File: config.mk
export PLATFORM = asap7
export DESIGN_NAME = mem_arbiter
export DESIGN_NICKNAME = d
export VERILOG_FILES = /design/src/rtl/mem_arbiter_pkg.sv /design/src/rtl/mem_arbiter_watchdog.sv /design/src/rtl/mem_arbiter.sv
export SDC_FILE = /design/constraint.sdc
export NUM_CORES = 1
export LEC_CHECK = 0
export BUFFER_PORTS_ARGS = -buffer_cell BUFx2_ASAP7_75t_R
export CORE_MARGIN = 1.2
export CORE_UTILIZATION = 45
export CORNER = WC
export DETAILED_ROUTE_END_ITERATION = 16
export GPL_TIMING_DRIVEN = 0
export PLACE_DENSITY = 0.83
export SKIP_LAST_GASP = 1
export SYNTH_ARGS = -nofsm -noshare
export SYNTH_HDL_FRONTEND = slang
export SYNTH_HIERARCHICAL = 1
export SYNTH_MINIMUM_KEEP_SIZE = 0
export SYNTH_SLANG_ARGS = --single-unit
File: constraint.sdc
# times in ps, capacitances in fF
create_clock -name clk -period 780 [get_ports clk]
set_clock_uncertainty 5 [all_clocks]
set_input_delay 195 -clock clk [delete_from_list [all_inputs] [get_ports clk]]
set_output_delay 195 -clock clk [all_outputs]
set_load 1 [all_outputs]
File: src/rtl/mem_arbiter_pkg.sv
// Shared types and defaults for the unified-memory arbiter.
// Latency: n/a (declarations only).
// Backpressure: n/a.
package mem_arbiter_pkg;

    localparam int DEF_WORD    = 32;  // data/address width
    localparam int DEF_TIMEOUT = 16;  // cycles to wait for mem_ack before aborting

    typedef enum logic [1:0] {
        ST_IDLE = 2'd0,  // sample requests, data port first
        ST_DACC = 2'd1,  // data access outstanding on the backing memory
        ST_IACC = 2'd2,  // fetch access outstanding on the backing memory
        ST_RESP = 2'd3   // one-cycle ready pulse to the owning port
    } state_t;

endpackage

File: src/rtl/mem_arbiter_watchdog.sv
// Access timeout counter: counts access cycles without an ack, flags expiry.
// Latency: expire is combinational in the TIMEOUT-th counted cycle.
// Backpressure: none; clear has priority over enable.
// Ports: clk, reset (async active-low), clear, enable in; expire out.
module mem_watchdog #(
    parameter int TIMEOUT = 16
) (
    input  logic clk,
    input  logic reset,
    input  logic clear,
    input  logic enable,
    output logic expire
);

    localparam int CW = (TIMEOUT > 2) ? $clog2(TIMEOUT) : 1;

    logic [CW-1:0] cnt;

    // The count holds the number of earlier unacked cycles, so the cycle that
    // sees TIMEOUT-1 already counted is the TIMEOUT-th one without an ack.
    assign expire = enable && (cnt == CW'(TIMEOUT - 1));

    always_ff @(posedge clk or negedge reset) begin
        if (!reset) begin
            cnt <= '0;
        end else if (clear) begin
            cnt <= '0;
        end else if (enable && !expire) begin
            cnt <= cnt + 1'b1;
        end
    end

endmodule

File: src/rtl/mem_arbiter.sv
// Shares one single-ported variable-latency memory between fetch and data ports.
// Latency: request in IDLE cycle 0, mem_req cycles 1..k (ack at k), ready pulse k+1.
// Backpressure: freeze stalls the pipeline while any port request lacks its ready.
// Ports: if_* fetch port, dm_* data port, mem_* backing memory req/ack,
//        freeze pipeline stall, err sticky timeout flag; clk, reset (async active-low).
module mem_arbiter
    import mem_arbiter_pkg::*;
#(
    parameter int WORD    = DEF_WORD,
    parameter int TIMEOUT = DEF_TIMEOUT
) (
    input  logic            clk,
    input  logic            reset,
    // fetch port
    input  logic            if_req,
    input  logic [WORD-1:0] if_addr,
    output logic [WORD-1:0] if_rdata,
    output logic            if_ready,
    // data port
    input  logic            dm_read,
    input  logic            dm_write,
    input  logic [WORD-1:0] dm_addr,
    input  logic [WORD-1:0] dm_wdata,
    output logic [WORD-1:0] dm_rdata,
    output logic            dm_ready,
    // pipeline stall
    output logic            freeze,
    // backing memory
    output logic            mem_req,
    output logic            mem_we,
    output logic [WORD-1:0] mem_addr,
    output logic [WORD-1:0] mem_wdata,
    input  logic [WORD-1:0] mem_rdata,
    input  logic            mem_ack,
    // status
    output logic            err
);

    state_t          state;
    state_t          state_nxt;
    logic            own_dm;     // current/last access belongs to the data port
    logic            we_q;
    logic [WORD-1:0] addr_q;
    logic [WORD-1:0] wdata_q;
    logic            dm_any;
    logic            access;
    logic            expire;

    assign dm_any = dm_read | dm_write;
    assign access = (state == ST_DACC) || (state == ST_IACC);

    mem_watchdog #(
        .TIMEOUT (TIMEOUT)
    ) u_watchdog (
        .clk    (clk),
        .reset  (reset),
        .clear  (state == ST_IDLE),
        .enable (access && !mem_ack),
        .expire (expire)
    );

    always_comb begin
        state_nxt = state;
        case (state)
            ST_IDLE: begin
                // Data wins: it belongs to the older instruction in the pipe.
                if (dm_any) begin
                    state_nxt = ST_DACC;
                end else if (if_req) begin
                    state_nxt = ST_IACC;
                end
            end
            ST_DACC, ST_IACC: begin
                if (mem_ack || expire) begin
                    state_nxt = ST_RESP;
                end
            end
            ST_RESP: state_nxt = ST_IDLE;
            default: state_nxt = ST_IDLE;
        endcase
    end

    always_ff @(posedge clk or negedge reset) begin
        if (!reset) begin
            state    <= ST_IDLE;
            own_dm   <= 1'b0;
            we_q     <= 1'b0;
            addr_q   <= '0;
            wdata_q  <= '0;
            if_rdata <= '0;
            dm_rdata <= '0;
            err      <= 1'b0;
        end else begin
            state <= state_nxt;

            // Latch the winning request so the memory sees stable values even
            // though the pipeline is free to change its inputs.
            if (state == ST_IDLE) begin
                if (dm_any) begin
                    own_dm  <= 1'b1;
                    we_q    <= dm_write;  // read+write together acts as a write
                    addr_q  <= dm_addr;
                    wdata_q <= dm_wdata;
                end else if (if_req) begin
                    own_dm  <= 1'b0;
                    we_q    <= 1'b0;
                    addr_q  <= if_addr;
                end
            end

            if (access) begin
                if (mem_ack) begin
                    if (!own_dm) begin
                        if_rdata <= mem_rdata;
                    end else if (!we_q) begin
                        dm_rdata <= mem_rdata;
                    end
                end else if (expire) begin
                    err <= 1'b1;
                    if (own_dm) begin
                        dm_rdata <= '0;
                    end else begin
                        if_rdata <= '0;
                    end
                end
            end
        end
    end

    assign mem_req   = access;
    assign mem_we    = access && we_q;
    assign mem_addr  = addr_q;
    assign mem_wdata = wdata_q;

    assign if_ready  = (state == ST_RESP) && !own_dm;
    assign dm_ready  = (state == ST_RESP) && own_dm;

    assign freeze    = (if_req && !if_ready) || (dm_any && !dm_ready);

endmodule

==> results of run 1 <==
-- path summary, 6_finish.rpt --
| path | end | slack, ps | cells after the start |
|---|---|---|---|
| worst min-delay path | if_rdata[22] | 72 | 1 |
| worst max-delay path | dm_rdata[20] | 111 | 11 |
| min in group clk | u_watchdog/cnt[3] | 83 | 1 |
| max in group asynchronous | mem_wdata[22] | 549 | 2 |
| worst min register to register | u_watchdog/cnt[3] | 83 | 1 |
| worst max register to register | dm_rdata[20] | 111 | 11 |
-- metal layers --
layer	wire length, µm	GRT usage
M2	785	0.214
M3	1060	0.185
M4	306	0.0453
M5	174	0.0476
M6	0	0
M7	0	0
-- sequential cells by signal, summed over array words and instances, names as in the netlist, 2 cells and up --
name / count
state: 2
if_rdata: 32
mem_addr: 32
u_watchdog/cnt: 4
dm_rdata: 32
mem_wdata: 32
-- through the flow --
stage / cells / setup WS (ps) / utilization / hold WS, ps / total power, mW
floorplan: 820 / 101 / - / 79.4 / 0.580
global placement: 1191 / 54.1 / 0.596 / 83.2 / 0.712
detailed placement: 1193 / 44.8 / 0.600 / 83.2 / 0.718
CTS: 1224 / 121 / 0.626 / 71.1 / 0.875
global route: 1224 / 96.9 / 0.626 / 67.8 / 0.906
finish: 1224 / 111 / 0.626 / 71.7 / 0.869
-- power by group through the flow --
| stage | sequential (mW) | combinational [mW] | clock [mW] |
|---|---|---|---|
| after floorplan | 0.311 | 0.268 | 0 |
| final | 0.312 | 0.400 | 0.157 |
| after detailed placement | 0.316 | 0.402 | 0 |
| after CTS | 0.313 | 0.404 | 0.159 |
| after global placement | 0.315 | 0.397 | 0 |
| after global routing | 0.317 | 0.425 | 0.164 |
-- cells in the final DEF (no fill, tap or decap), drive strengths merged --
cell type  instances
XNOR2              1
NAND2              3
NOR3               1
AND3              33
OA22               1
TIEHI            137
INV              147
OR4                1
OR2               34
BUF              367
OA21              37
AND2               1
AOI211             2
AOI21              3
DFFASRHQN        137
OAI21              1
AO32              32
OA211              3
AND5               1
AO21             101
OR3               36
NOR2              38
CKINVDC            1
-- layout make-up --
type | count | area share
clock buffers | 23 | 0.0330
tie cells | 137 | 0.0463
flip-flops and latches | 137 | 0.401
repair buffers | 267 | 0.156
plain buffers | 77 | 0.0468
well taps | 106 | 0.0239
multi-input cells | 329 | 0.239
inverters | 140 | 0.0478
clock inverters | 8 | 0.00720
-- cells by family (layout without fill, tap and decap cells) --
logic type	Yosys count	in the layout	synth area share
other	2	137	0.000919
XOR/XNOR	1	1	0.00168
buffers and inverters	217	515	0.129
AND/OR/NAND/NOR	148	148	0.137
AO/OA/AOI/OAI	180	180	0.186
flip-flops	137	137	0.545
==> run summary, run 1 <==
Max FO, Critical Path - 10
Starting DRT DRC Count - 178
Die Ht - 16.9 µm
Synthesized flop and latch total - 137
# nets final - 1240
P_int - 0.582 mW
TritonCTS buffer count - 17
Core area - 207 µm²
DR WL/cell - 1.90 µm
Pin count of the biggest net entering global routing - 56
FF/Latch Area - 51.9 µm²
Largest stage delay, worst path - 120 ps
Postcts setup bufs - 0
Gate Count Post-Synth - 685
DRT Pass-1 Iters - 4
Reg power frac - 0.359
CTS tree - built
Buf/Inv on CP - 4
Hold buffer count at CTS - 0
Lkg Pwr - 1260 nW
Clock Sinks - 137
Routed wire length - 2.33 mm
Critical Setup Path Class - register to register
Fillers - 1115
Worst min path class - input port to asynchronous set/reset pin
Clock Path Buffers - 2
Die area - 287 µm²
Top-area cell type share of the netlist area - 0.545
Max H-tree Level - 4
Dpl cell area - 124 µm²
Post-synth cell types - 28
Largest area contributor in the netlist - DFFASRHQNx1
Port Buffers - 265
Total number of vias - 7509
Seq/Total Area, Yosys - 0.545
Critical Path Start - state[1]
Layout area overhead - 36.1%
Fin. max-slew vios - 0
RSZ-0062 raised after global routing - false
Status - finished clean
Top_reg_cell synth - DFFASRHQNx1
Post-route DRC - 0
Vias in the first global route - 7249
RR Startpoint - state[1]
Die W - 16.9 µm
Clock slew at reported path FFs - 24 ps
Post-route ant nets - 0
CP arrival - 775 ps
Final min period - 669 ps
Antenna cell count - 0
GPL Wtd Cong - 0.590
Max-cap violations - 0
Ports - 268
Root Driver - BUFx4
Switching Power - 0.286 mW
Fin crit share - 0.858
Clock Power Share - 0.180
Switching Fraction - 0.329
Multi-input gate area - 30.9 µm²
Crit-path leading delay family - simple AND/OR/NAND/NOR gates
First-pass GRT wire length - 3.65 mm
Peak Freq - 1.49 GHz
Final Hold Viols - 0
Asr flop ratio synth - 1.00
CP Cell Sequence - XNOR2x2, NOR2x1, INVx2, OR3x1, NOR2x1, INVx1, OA21x2, OR3x1, BUFx2, AO32x1, BUFx2
Gr ovfl total - 0
Pwr dens - 6710 nW/µm²
Final instance area - 130 µm²
Synth top cells by count - DFFASRHQNx1, INVx1, AO21x1, BUFx2, NOR2x1
CP max stage cell - DFFASRHQNx1
Combinational share of power - 0.461
Largest cells by area after synthesis - DFFASRHQNx1, AO21x1, INVx1
Final setup fails - 0
Peak supply drop - 1990 µV
Gr usage total - 0.0990
DP HPWL - 1.84 mm
Worst skew pair latency - 121 ps
Syn. warnings - 33
Worst-margin pin slew - 132 ps
Mapped Avg Cell Area - 0.139 µm²
Via density per instance - 6.13
Initial Util - 0.460
Slew HR - 0.587
Critical path launch point type - register
Setup TNS - 0 ps
Post-CTS Resized - 0
Worst endpoint required time - 885 ps
Share of cells above drive strength 1 - 0.410
Critical Path Sink Type - register
Syn Std Cell Area - 95.2 µm²
Rows - 53
No activity file was read; power rests on OpenSTA's default activity.
==> inputs of run 2 (changes only) <==
--- a/config.mk
+++ b/config.mk
@@ -11,7 +11,7 @@
 export CORNER = WC
 export DETAILED_ROUTE_END_ITERATION = 16
 export GPL_TIMING_DRIVEN = 0
-export PLACE_DENSITY = 0.83
+export PLACE_DENSITY = 0.74
 export SKIP_LAST_GASP = 1
 export SYNTH_ARGS = -nofsm -noshare
 export SYNTH_HDL_FRONTEND = slang
==> run 2 against run 1 <==
Critical path type unchanged. Sequential share of layout area barely moved. Die area unchanged. Via count up 0.97%. Critical path depth unchanged. Worst hold slack worse by 9.5 ps. Highest routed layer unchanged.
==> run summary, run 2 (synthesis gave the netlist of run 1 again) <==
Status - finished clean (unchanged)
Worst endpoint required time - 886 ps (was 885 ps)
Gr usage total - 0.0985 (was 0.0990)
Clock Sinks - 137 (unchanged)
Final min period - 667 ps (was 669 ps)
Peak supply drop - 2230 µV (was 1990 µV)
R2r setup slk - 113 ps (was 111 ps)
Placed Cells - 1193 (unchanged)
Layout area overhead - 36.0% (was 36.1%)
Worst-margin pin slew - 99.3 ps (was 132 ps)
Setup TNS - 0 ps (unchanged)
Vias in the first global route - 6956 (was 7249)
Routed wire length - 2.36 mm (was 2.33 mm)
CTS tree - built (unchanged)
First-pass GRT wire length - 3.62 mm (was 3.65 mm)
CP max stage cell - DFFASRHQNx1 (unchanged)
Pwr dens - 6670 nW/µm² (was 6710 nW/µm²)
Post-route ant nets - 0 (unchanged)
Worst skew pair latency - 120 ps (was 121 ps)
Most frequent cells in the layout - BUFx2, INVx1, DFFASRHQNx1, TIEHIx1, AO21x1 (unchanged)
Slew HR - 0.690 (was 0.587)
RSZ-0062 raised after global routing - false (unchanged)
Commonest non-fill, non-tap cell in the layout - BUFx2 (unchanged)
Die Ht - 16.9 µm (unchanged)
Top layer in use - M5 (unchanged)
Lkg Pwr - 1260 nW (about the same)
Final Hold Viols - 0 (unchanged)
Initial Util - 0.460 (unchanged)
GPL Wtd Cong - 0.576 (was 0.590)
DP HPWL - 1.84 mm (about the same)
Core area - 207 µm² (unchanged)
Antenna cell count - 0 (unchanged)
DRT Pass-1 Iters - 4 (unchanged)
Critical path launch point type - register (unchanged)
M3 routed WL - 1.02 mm (was 1.06 mm)
Max FO, Critical Path - 10 (unchanged)
Via density per instance - 6.19 (was 6.13)
Final Non-Filler Cells - 1225 (was 1224)
Pin count of the biggest net entering global routing - 59 (was 56)
Critical Setup Path Class - register to register (unchanged)
Wire length on M2 - 834 µm (was 785 µm)
# nets final - 1240 (unchanged)
M4 Wirelength - 344 µm (was 306 µm)
Clock slew at reported path FFs - 25 ps (was 24 ps)
Critical Path Sink Type - register (unchanged)
Die W - 16.9 µm (unchanged)
TritonCTS buffer count - 17 (unchanged)
Peak Freq - 1.50 GHz (was 1.49 GHz)
Largest stage delay, worst path - 121 ps (was 120 ps)
Worst min path class - input port to asynchronous set/reset pin (unchanged)
Starting DRT DRC Count - 161 (was 178)
Rows - 53 (unchanged)
Post-CTS Resized - 0 (unchanged)
Ports - 268 (unchanged)
Max-cap violations - 0 (unchanged)
CP arrival - 773 ps (was 775 ps)
Gr ovfl total - 0 (unchanged)
Final setup fails - 0 (unchanged)
Port Buffers - 265 (unchanged)
CP Cell Sequence - XNOR2x2, NOR2x1, INVx2, OR3x1, NOR2x1, INVx1, OA21x2, OR3x1, BUFx2, AO32x1, BUFx2 (unchanged)
Die area - 287 µm² (unchanged)
Fin. max-slew vios - 0 (unchanged)
Clock Path Buffers - 2 (unchanged)
Hold buffer count at CTS - 0 (unchanged)
Share of cells above drive strength 1 - 0.410 (about the same)
DR WL/cell - 1.93 µm (was 1.90 µm)
Fin crit share - 0.856 (was 0.858)
Post-route DRC - 0 (unchanged)
Total number of vias - 7582 (was 7509)
Root Driver - BUFx4 (unchanged)
Postcts setup bufs - 0 (unchanged)
Max H-tree Level - 4 (unchanged)
==> run 2: cell count changes in the layout (fill, tap and decap cells not counted), sizes merged <==
cell  delta
BUF      -3
INV      +4
==> run 2: routing by layer <==
layer / vias to the layer above / global-route usage
M7: - / 0
M6: 0 / 0
M5: 0 / 0.0435
M4: 163 / 0.0514
M3: 589 / 0.177
M2: 3953 / 0.219
M1: 2877 / -
==> run 2: final cells by class <==
class                   count  area [µm²]
clock inverters            12        1.34
inverters                 140        6.20
plain buffers              77        6.07
clock buffers              20        3.69
multi-input cells         329        30.9
well taps                 106        3.09
tie cells                 137        5.99
flip-flops and latches    137        51.9
repair buffers            267        20.3
fillers                  1195        77.6
==> run 2: where the power goes <==
| part | total, mW | switching [mW] | internal (mW) | leakage [nW] |
|---|---|---|---|---|
| sequential | 0.312 | 0.0345 | 0.277 | 321 |
| clock | 0.151 | 0.0680 | 0.0826 | 93.6 |
| combinational | 0.401 | 0.187 | 0.213 | 841 |
==> run 2: worst max-delay path: cells and delay by family, from the launching register on <==
family | cells | cell delay (ps)
compound gates | 2 | 91
simple gates | 4 | 216
xor+xnor | 1 | 88
buf+inv | 4 | 134
flops | 1 | 121
==> run 2: final timing paths <==
check / cells after the start / from / endpoint
max: 11 / state[1] / dm_rdata[21]
min: 1 / reset / if_rdata[22]
max reg2reg: 11 / state[1] / dm_rdata[21]
min reg2reg: 1 / u_watchdog/cnt[3] / u_watchdog/cnt[3]
max in group asynchronous: 2 / reset / mem_wdata[0]
min in group clk: 1 / u_watchdog/cnt[3] / u_watchdog/cnt[3]
==> run 2: per-stage QoR <==
step / power (mW) / hold slack [ps] / utilization / area (µm²) / worst slack [ps]
finish: 0.864 / 62.3 / 0.625 / 130 / 113
global route: 0.901 / 54.1 / 0.625 / 130 / 96.1
CTS: 0.870 / 60.5 / 0.625 / 130 / 119
detailed placement: 0.719 / 84.9 / 0.601 / 124 / 43.2
global placement: 0.714 / 83.3 / 0.596 / 124 / 46.5
floorplan: 0.580 / 79.4 / - / 101 / 101
==> inputs of run 3 (changes only) <==
--- a/config.mk
+++ b/config.mk
@@ -12,6 +12,7 @@
 export DETAILED_ROUTE_END_ITERATION = 16
 export GPL_TIMING_DRIVEN = 0
 export PLACE_DENSITY = 0.74
+export RECOVER_POWER = 25
 export SKIP_LAST_GASP = 1
 export SYNTH_ARGS = -nofsm -noshare
 export SYNTH_HDL_FRONTEND = slang
==> run 3 against run 2 <==
The flow now finishes with violations (max-slew violations). Count of clock-buffer cells in the layout unchanged. Sequential power about the same. Maximum frequency up 0.33%.
==> run summary, run 3 (synthesis gave the netlist of run 1 again) <==
Status - finished, violations left (was finished clean)
Failing checks - max-slew violations
CP arrival - 771 ps (was 773 ps)
Initial Util - 0.460 (unchanged)
Fin crit share - 0.853 (was 0.856)
Layout area overhead - 35.2% (was 36.0%)
Critical Path Sink Type - register (unchanged)
Worst hold path cell count - 1
# nets final - 1240 (unchanged)
Placed Cells - 1193 (unchanged)
Peak Freq - 1.50 GHz (about the same)
CP Cell Sequence - XNOR2x2, NOR2x1, INVx2, OR3x1, NOR2x1, INVx1, OA21x2, OR3x1, BUFx2, AO32x1, BUFx2 (unchanged)
Combinational share of power - 0.463 (was 0.464)
Postcts setup bufs - 0 (unchanged)
Gr ovfl total - 0 (unchanged)
Max H-tree Level - 4 (unchanged)
M2 usage - 0.219 (unchanged)
Core area - 207 µm² (unchanged)
Grt M4 use - 0.0514 (unchanged)
Clock Path Buffers - 2 (unchanged)
Ports - 268 (unchanged)
Via density per instance - 6.24 (was 6.19)
Crit-path leading delay family - simple AND/OR/NAND/NOR gates (unchanged)
Fin. max-slew vios - 115 (was 0)
Share of cells above drive strength 1 - 0.410 (unchanged)
DP HPWL - 1.84 mm (unchanged)
Largest stage delay, worst path - 121 ps (about the same)
Final setup fails - 0 (unchanged)
Worst setup margin - 115 ps (was 113 ps)
Post-route DRC - 0 (unchanged)
Port Buffers - 265 (unchanged)
Routed wire length - 2.37 mm (was 2.36 mm)
Gr usage total - 0.0985 (unchanged)
First-pass GRT wire length - 3.62 mm (unchanged)
Critical Path Stages - 11 (unchanged)
Max FO, Critical Path - 10 (unchanged)
Worst-margin pin slew - 383 ps (was 99.3 ps)
Worst skew pair latency - 120 ps (about the same)
CTS tree - built (unchanged)
Final Hold Viols - 0 (unchanged)
Peak supply drop - 2230 µV (about the same)
Vias in the first global route - 6956 (unchanged)
Pin count of the biggest net entering global routing - 59 (unchanged)
Layer with the highest usage - M2 (unchanged)
Reg power frac - 0.362 (about the same)
Final min period - 665 ps (was 667 ps)
Lkg Pwr - 1240 nW (was 1260 nW)
Commonest non-fill, non-tap cell in the layout - BUFx2 (unchanged)
DRT Pass-1 Iters - 3 (was 4)
Critical Setup Path Class - register to register (unchanged)
Most frequent cells in the layout - BUFx2, INVx1, DFFASRHQNx1, TIEHIx1, AO21x1 (unchanged)
Clock slew at reported path FFs - 22 ps (was 25 ps)
Hold buffer count at CTS - 0 (unchanged)
Die W - 16.9 µm (unchanged)
Pwr dens - 6710 nW/µm² (was 6670 nW/µm²)
P_int - 0.572 mW (was 0.573 mW)
RSZ-0062 raised after global routing - false (unchanged)
Max-cap violations - 0 (unchanged)
GRT M3 Usage - 0.177 (unchanged)
Worst min path class - register to register (was input port to asynchronous set/reset pin)
Starting DRT DRC Count - 157 (was 161)
Clock Sinks - 137 (unchanged)
Switching Power - 0.290 mW (about the same)
Total number of vias - 7649 (was 7582)
CP max stage cell - DFFASRHQNx1 (unchanged)
Critical path launch point type - register (unchanged)
Switching Fraction - 0.336 (was 0.335)
Final Util - 0.621 (was 0.625)
Final Non-Filler Cells - 1225 (unchanged)
GPL Wtd Cong - 0.576 (unchanged)
DR WL/cell - 1.93 µm (about the same)
Setup TNS - 0 ps (unchanged)
Post-CTS Resized - 0 (unchanged)
Clock Power Share - 0.175 (about the same)
TritonCTS buffer count - 17 (unchanged)
Root Driver - BUFx4 (unchanged)
Pre-CTS WS - 43.2 ps (unchanged)
Worst endpoint required time - 885 ps (was 886 ps)
Rows - 53 (unchanged)
Die area - 287 µm² (unchanged)
R2r worst-path depth - 11 (unchanged)
Slew HR - -0.197 (was 0.690)
Buf/Inv on CP - 4 (unchanged)
Antenna cell count - 0 (unchanged)
Post-route ant nets - 0 (unchanged)
Die Ht - 16.9 µm (unchanged)
==> run 3: cell types whose count changed in the layout (fill, tap and decap cells not counted) <==
cell / delta
BUFx6f: -1
BUFx24: -2
BUFx2: +3
==> run 3: per-stage QoR <==
stage	total power, mW	hold WS [ps]	instance area [µm²]
2_1_floorplan	0.580	79.4	101
3_3_place_gp	0.714	83.3	124
3_5_place_dp	0.719	84.9	124
4_1_cts	0.870	60.5	130
5_1_grt	0.900	87.5	129
6_report	0.864	84.5	129
==> run 3: layer usage <==
metal / share of wire / routed length [µm]
M2: 0.35 / 834
M3: 0.43 / 1020
M4: 0.14 / 342
M5: 0.070 / 165
M6: 0 / 0
M7: 0 / 0
==> run 3: power by group through the flow <==
stage / clock, mW / combinational, mW / sequential, mW
global route: 0.158 / 0.424 / 0.317
CTS: 0.153 / 0.405 / 0.313
detailed placement: 0 / 0.403 / 0.316
global placement: 0 / 0.399 / 0.315
floorplan: 0 / 0.268 / 0.311
finish: 0.151 / 0.400 / 0.313
==> run 3: path summary, 6_finish.rpt <==
check	slack, ps	endpoint	start
worst max-delay path	115	dm_rdata[5]	state[1]
worst min-delay path	84	u_watchdog/cnt[3]	u_watchdog/cnt[3]
worst max register to register	115	dm_rdata[5]	state[1]
worst min register to register	84	u_watchdog/cnt[3]	u_watchdog/cnt[3]
max in group asynchronous	397	mem_wdata[13]	reset
min in group asynchronous	95	if_rdata[22]	reset
==> run 3: cell type report <==
cell class	count	area, µm²
multi-input combinational	329	30.9
sequential	137	51.9
buffer	77	6.07
tie	137	5.99
timing repair buffer	267	19.5
fill	1198	78.4
clock buffer	20	3.69
inverter	140	6.20
tap	106	3.09
clock inverter	12	1.34
==> run 3: worst reg2reg max path: stages (launching register included) <==
cell         delay [ps]
DFFASRHQNx1         121
XNOR2x2              89
NOR2x1               41
INVx2                25
OR3x1                61
NOR2x1               48
INVx1                22
OA21x2               38
OR3x1                64
BUFx2                57
AO32x1               54
BUFx2                30
